[src/rtl/mul_pkg.sv]
// rtl/mul_pkg.sv - shared width constant and control-strobe bundle for the multiplier
package mul_pkg;

  localparam int MUL_W = 16;

  typedef struct packed {
    logic lda;
    logic ldb;
    logic ldp;
    logic clrp;
    logic decb;
  } mul_ctrl_t;

endpackage

[src/rtl/mul_down_counter.sv]
// rtl/mul_down_counter.sv - loadable down counter that saturates at zero
import mul_pkg::*;

module mul_down_counter #(
  parameter int W = MUL_W
) (
  input  logic         clk,
  input  logic         rst,
  input  logic         load,
  input  logic         dec,
  input  logic [W-1:0] din,
  output logic [W-1:0] q,
  output logic         zero
);

  assign zero = (q == '0);

  // Load beats decrement; decrement never wraps past zero.
  always_ff @(posedge clk or posedge rst) begin
    if (rst) begin
      q <= '0;
    end else if (load) begin
      q <= din;
    end else if (dec && !zero) begin
      q <= q - 1'b1;
    end
  end

endmodule

[src/rtl/mul_datapath.sv]
// rtl/mul_datapath.sv - repeated-addition multiplier datapath (A, B counter, P); MUL_DP_OVF_EN adds sticky overflow
import mul_pkg::*;

module mul_datapath #(
  parameter int W = MUL_W
) (
  input  logic         clk,
  input  logic         rst,
  input  logic [W-1:0] data_in,
  input  logic         lda,
  input  logic         ldb,
  input  logic         ldp,
  input  logic         clrp,
  input  logic         decb,
  output logic         done,
  output logic [W-1:0] product,
  output logic         ovf
);

  logic [W-1:0] a;
  logic [W-1:0] b;
  logic [W-1:0] p;

  assign product = p;

  always_ff @(posedge clk or posedge rst) begin
    if (rst) begin
      a <= '0;
    end else if (lda) begin
      a <= data_in;
    end
  end

  mul_down_counter #(.W(W)) u_b (
    .clk  (clk),
    .rst  (rst),
    .load (ldb),
    .dec  (decb),
    .din  (data_in),
    .q    (b),
    .zero (done)
  );

  // The B != 0 gate swallows the controller's trailing add after done rises.
`ifdef MUL_DP_OVF_EN
  logic [W:0] sum;
  assign sum = {1'b0, p} + {1'b0, a};

  always_ff @(posedge clk or posedge rst) begin
    if (rst) begin
      p   <= '0;
      ovf <= 1'b0;
    end else if (clrp) begin
      p   <= '0;
      ovf <= 1'b0;
    end else if (ldp && !done) begin
      p <= sum[W-1:0];
      if (sum[W]) begin
        ovf <= 1'b1;
      end
    end
  end
`else
  assign ovf = 1'b0;

  always_ff @(posedge clk or posedge rst) begin
    if (rst) begin
      p <= '0;
    end else if (clrp) begin
      p <= '0;
    end else if (ldp && !done) begin
      p <= p + a;
    end
  end
`endif

endmodule

[config.mk]
export PLATFORM = asap7
export DESIGN_NAME = mul_datapath
export DESIGN_NICKNAME = d
export VERILOG_FILES = /design/src/rtl/mul_pkg.sv /design/src/rtl/mul_down_counter.sv /design/src/rtl/mul_datapath.sv
export SDC_FILE = /design/constraint.sdc
export NUM_CORES = 1
export LEC_CHECK = 0
export BUFFER_PORTS_ARGS = -buffer_cell BUFx2_ASAP7_75t_R
export CAP_MARGIN = 25
export CORE_MARGIN = 1
export CORE_UTILIZATION = 35
export CORNER = WC
export DETAILED_ROUTE_END_ITERATION = 8
export PLACE_DENSITY = 0.63
export SLEW_MARGIN = 10
export SYNTH_ARGS = -nofsm -noshare
export SYNTH_HDL_FRONTEND = slang
export SYNTH_SLANG_ARGS = --single-unit
export TNS_END_PERCENT = 5
[constraint.sdc]
# times in ps, capacitances in fF
create_clock -name clk -period 580 [get_ports clk]
set_input_delay 0 -clock clk [delete_from_list [all_inputs] [get_ports clk]]
set_output_delay 0 -clock clk [all_outputs]
set_load 2 [all_outputs]
==> metrics.cfg, run 1 <==
[cells_and_area]
drive_gt1_share_pct = 45.3
fin_util_pct = 44.2
area_delta_synth_final_pct = 24.1
fillers = 728
diodes = 0
fin_nets = 545

[clock_tree]
clockBufferDepth = 2
cts_setup_buffers = 0
hold_buffers = 69
htree_num_levels = 2
clock-sinks = 48
clkTransAtPathRegs_ps = 42
cts_buffers = 5
cts_tree = built
cts.repair.resized = 0
clock_latency_ps = 84
clockRootBuffer = BUFx4

[setup_path]
cp-start-kind = flop
reg2reg_slack_ps = 16
crit_type = flop to flop
crit_path_end_kind = flop
r2r-start = u_b.q[4]$_DFFE_PP0P_
worstPathRequired_ps = 638
crit_start = u_b.q[4]$_DFFE_PP0P_
critical_path.max_fanout = 15
arrival_ps = 622

[synth]
synth_top_area_cell = DFFASRHQNx1
synth_commonest_cells = DFFASRHQNx1 (48), NAND2x1 (39), INVx1 (33), XOR2x2 (24), OA21x2 (23)
syn_area_um2 = 50.7
yosysSeqAreaShare_pct = 35.9
synth_top_area_share_pct = 35.9
yosysWarnings = 1
ys_ff_latch = 48
avgSynthCellArea_um2 = 0.137
syn_inst = 371
ys.flop_type = DFFASRHQNx1
async_flop_share_pct = 100
synth_area_leaders = DFFASRHQNx1 (36%), XOR2x2 (7.6%), NAND2x1 (6.7%), OA21x2 (4.6%), XNOR2x2 (4.4%)
yosysMostFrequentCell = DFFASRHQNx1
ys_types = 36

[global_route]
grt_overflow_total = 0
grt_pass1_wl_mm = 1.62
grt_max_degree = 35
grt.total_usage_pct = 6.37
grt_pass1_vias = 3585

[timing]
min_period_ps = 564
hold_viol = 0
finalCritPeriodShare_pct = 97.2
report.final.setup_viol = 0
slew_violations = 0
worst_pin_slew_ps = 225
slew_headroom_pct = 29.6
clock_skew_ps = 5.72
fmax_mhz = 1770
setup_tns_ps = 0
rsz0062_at_grt = no

[die]
chipWidth_um = 14.0
fp.dieH_um = 14.0
ios = 41
initial_utilization_pct = 35.6
fp.coreArea_um2 = 142
die-area_um2 = 197
fp-row-count = 44

[min_path]
min_from = clrp
hold_class = primary input to flop

[drt]
route.detailed.drc = 0
wl_m2_um = 402
wire_per_inst_um = 1.63
top_layer = M5
postRouteAntennaNets = 0
first_pass_iters = 4
viasPerCell = 6.14
vias = 3737
wirelength_um = 991
m3WireLength_um = 506
drt_iter0_drc = 68
route.m4.wl_um = 56

[placement]
globalplace.congestion = 0.514
io_buffers = 39
dp_hpwl_um = 751

[pwr]
p_leak_nw = 587
max-vdd-ir-drop_v = 0.00119
pwr_density_cell_mw_per_mm2 = 3870

[run_status]
outcome = finished, final reports clean

[run]
maxCapViolCount = 0

## cells by family after synthesis
family / after synthesis / share of synthesized area, %
fa+ha+maj: 13 / 3.51
buf+inv: 57 / 6.47
simple gates: 139 / 25.1
xor+xnor: 38 / 12.0
compound gates: 74 / 16.9
flops: 48 / 35.9
other cells: 2 / 0.173
## area by class of cell
class / instances / area, um^2 / area share (%)
multi-input combinational: 264 / 29.1 / 46.3
sequential: 48 / 18.2 / 28.9
timing repair buffer: 120 / 8.76 / 13.9
tap: 88 / 2.57 / 4.08
tie: 49 / 2.14 / 3.41
inverter: 33 / 1.47 / 2.34
clock buffer: 5 / 0.510 / 0.811
clock inverter: 2 / 0.146 / 0.232
## metrics by stage
stage / instance area [um^2] / worst slack [ps] / power (W) / instances / hold slack, ps
after floorplan: 52.7 / 79.5 / 0.000183 / 418 / 10.6
after global placement: 57.2 / 59.5 / 0.000198 / 533 / 40.0
after detailed placement: 57.2 / 48.8 / 0.000199 / 533 / 40.5
after CTS: 62.9 / 19.4 / 0.000245 / 609 / 2.80
after global routing: 62.9 / 0.554 / 0.000254 / 609 / 5.31
final: 62.9 / 16.4 / 0.000243 / 609 / 5.10
## cells in the final DEF, fill, tap and decap left out, drive strengths merged, types with 12 or more instances in the layout
| cell type | n |
|---|---|
| DFFASRHQN | 48 |
| OA21 | 23 |
| XNOR2 | 14 |
| TIEHI | 48 |
| AND4 | 12 |
| NOR2 | 21 |
| INV | 35 |
| NAND2 | 39 |
| MAJ | 12 |
| BUF | 125 |
| AND2 | 17 |
| XOR2 | 24 |
| AO21 | 20 |
| AND3 | 21 |
## per-layer routing
metal / track usage (%) / vias up
M4: 1.63 / 28
M5: 1.34 / 0
M7: 0 / -
M1: - / 1500
M3: 13.8 / 141
M6: 0 / 0
M2: 13.9 / 2068
## sequential cells by signal, indices dropped and copies added, names as in the netlist
signal	count
u_b.q	16
product	16
a	16
## path summary, 6_finish.rpt
| kind | to | cells past startpoint |
|---|---|---|
| worst min-delay path | product[12]$_DFFE_PP0P_ | 4 |
| worst max register to register | u_b.q[13]$_DFFE_PP0P_ | 8 |
| worst max-delay path | u_b.q[13]$_DFFE_PP0P_ | 8 |
| max in group asynchronous | u_b.q[8]$_DFFE_PP0P_ | 5 |
| min in group asynchronous | product[11]$_DFFE_PP0P_ | 4 |
| worst min register to register | a[15]$_DFFE_PP0P_ | 2 |
## report_power, final
part / total, W / switching [W] / internal [W]
combinational: 0.000118 / 0.0000531 / 0.0000649
clock: 0.0000386 / 0.0000252 / 0.0000135
sequential: 0.0000863 / 0.0000130 / 0.0000732
## worst max-delay path, stage by stage (launching register included)
cell and delay, ps:
DFFASRHQNx1 107, AND5x1 77, AND5x1 84, NOR2x1 83, AND5x1 71, XOR2x2 42
NOR2x1 15, AO21x1 29, BUFx2 27
No activity file was read; power rests on OpenSTA's default activity.
==> inputs of run 2 (changes only) <==
==> constraint.sdc (replaced) <==
# times in ps, capacitances in fF
create_clock -name clk -period 580 [get_ports clk]
set_input_delay 145 -clock clk [delete_from_list [all_inputs] [get_ports clk]]
set_output_delay 145 -clock clk [all_outputs]
set_load 2 [all_outputs]
==> metrics.cfg, run 2 (synthesis results as in run 1) <==
[run_status]
outcome = finished, final reports clean

[timing]
worst_pin_slew_ps = 211
finalCritPeriodShare_pct = 97.2
slew_headroom_pct = 33.9
min_period_ps = 564
rsz0062_at_grt = no
fmax_mhz = 1770
hold_viol = 0
slew_violations = 0
report.final.setup_viol = 0
clock_skew_ps = 5.44
setup_tns_ps = 0

[drt]
m3WireLength_um = 470
vias = 3481
viasPerCell = 6.33
route.detailed.drc = 0
wirelength_um = 942
postRouteAntennaNets = 0
first_pass_iters = 3
wire_per_inst_um = 1.71
wl_m2_um = 379
drt_iter0_drc = 53
route.m4.wl_um = 70

[cells_and_area]
final_common_cell = BUFx2
fin_nets = 485
fillers = 751
diodes = 0
seq_area_um2 = 18.2
area_delta_synth_final_pct = 16.1
drive_gt1_share_pct = 38.7
final_cell_mix = BUFx2 (59), DFFASRHQNx1 (48), TIEHIx1 (48)
multi_input_area_um2 = 29.3

[global_route]
grt.total_usage_pct = 6.08
grt_overflow_total = 0
use_m2_pct = 13.8
use_m3_pct = 12.6
grt_util_m4_pct = 1.73
grt_max_degree = 33
grt_busiest_layer = M2
grt_pass1_wl_mm = 1.55
grt_pass1_vias = 3277

[placement]
dp_hpwl_um = 752
globalplace.congestion = 0.524
io_buffers = 39

[die]
fp.coreArea_um2 = 142
fp-row-count = 44
initial_utilization_pct = 35.6
fp.dieH_um = 14.0
chipWidth_um = 14.0
die-area_um2 = 197
ios = 41

[setup_path]
arrival_ps = 419
crit_path_end_kind = output pin
crit_type = flop to output pin
critical_path.max_fanout = 4
worstPathRequired_ps = 435
cp-start-kind = flop

[min_path]
hold_class = primary input to flop

[clock_tree]
clockBufferDepth = 2
cts_tree = built
clock_latency_ps = 84
htree_num_levels = 2
clockRootBuffer = BUFx4
cts_buffers = 5
clock-sinks = 48
clkTransAtPathRegs_ps = 42
hold_buffers = 0

[pwr]
p_leak_nw = 536
finalPower_w = 0.000239
pwr_density_cell_mw_per_mm2 = 4070
max-vdd-ir-drop_v = 0.00113

[run]
maxCapViolCount = 0

[run 2: cell count changes in the layout (fill, tap and decap cells not counted)]
cell,previous run,this run
BUFx2,119,59
INVx3,2,0
AND4x1,12,11
AND4x2,0,1
AND5x1,4,3
AND5x2,0,1
BUFx3,1,2
INVx4,0,1
INVx5,0,1
[run 2: path summary, 6_finish.rpt]
kind	end	slack (ps)	startpoint	cells past startpoint
max	done	16	u_b.q[7]$_DFFE_PP0P_	5
min	u_b.q[10]$_DFFE_PP0P_	88	data_in[10]	2
max reg2reg	u_b.q[13]$_DFFE_PP0P_	55	u_b.q[10]$_DFFE_PP0P_	7
min reg2reg	a[15]$_DFFE_PP0P_	110	a[15]$_DFFE_PP0P_	2
max in group asynchronous	product[3]$_DFFE_PP0P_	340	rst	3
min in group asynchronous	a[14]$_DFFE_PP0P_	94	rst	2
[run 2: worst max-delay path, cell delays in order (launching register included)]
cell and delay, ps:
DFFASRHQNx1 100, AND5x2 70, AND4x2 56, AND3x1 45, AND2x2 33, BUFx2 30
[run 2: timing repair]
item	4_1_cts	5_1_grt
pin swaps	1	1
setup buffers	5	2
resized for setup	1	1
endpoints found under the setup margin	1	1
[run 2: area by class of cell]
class / count / area share, %
Tie cell: 49 / 3.64
Clock inverter: 2 / 0.322
Sequential cell: 48 / 30.9
Tap cell: 88 / 4.36
Inverter: 33 / 2.50
Timing Repair Buffer: 60 / 7.48
Clock buffer: 6 / 0.991
Multi-Input combinational cell: 264 / 49.8
[run 2: routing by layer]
| layer | vias to the layer above | share of wire (%) |
|---|---|---|
| M1 | 1381 | - |
| M2 | 1917 | 40 |
| M3 | 156 | 50 |
| M4 | 27 | 7.4 |
| M5 | 0 | 2.1 |
| M6 | 0 | 0 |
| M7 | - | 0 |
[run 2: power by group]
| part | leakage, nW | internal [W] | switching (W) |
|---|---|---|---|
| Combinational | 409 | 0.0000603 | 0.0000522 |
| Clock | 12.4 | 0.0000152 | 0.0000257 |
| Sequential | 114 | 0.0000731 | 0.0000125 |
[run 2: per-stage QoR]
step	cells	hold slack, ps	setup WS (ps)	utilization, %	instance area (um^2)
after global placement	535	110	60.6	40.3	57.4
after detailed placement	535	110	49.5	40.3	57.4
after global routing	550	82.7	2.19	41.3	58.9
after floorplan	418	101	79.5	-	52.7
final	550	87.9	16.1	41.3	58.9
after CTS	548	85.7	6.14	41.1	58.5
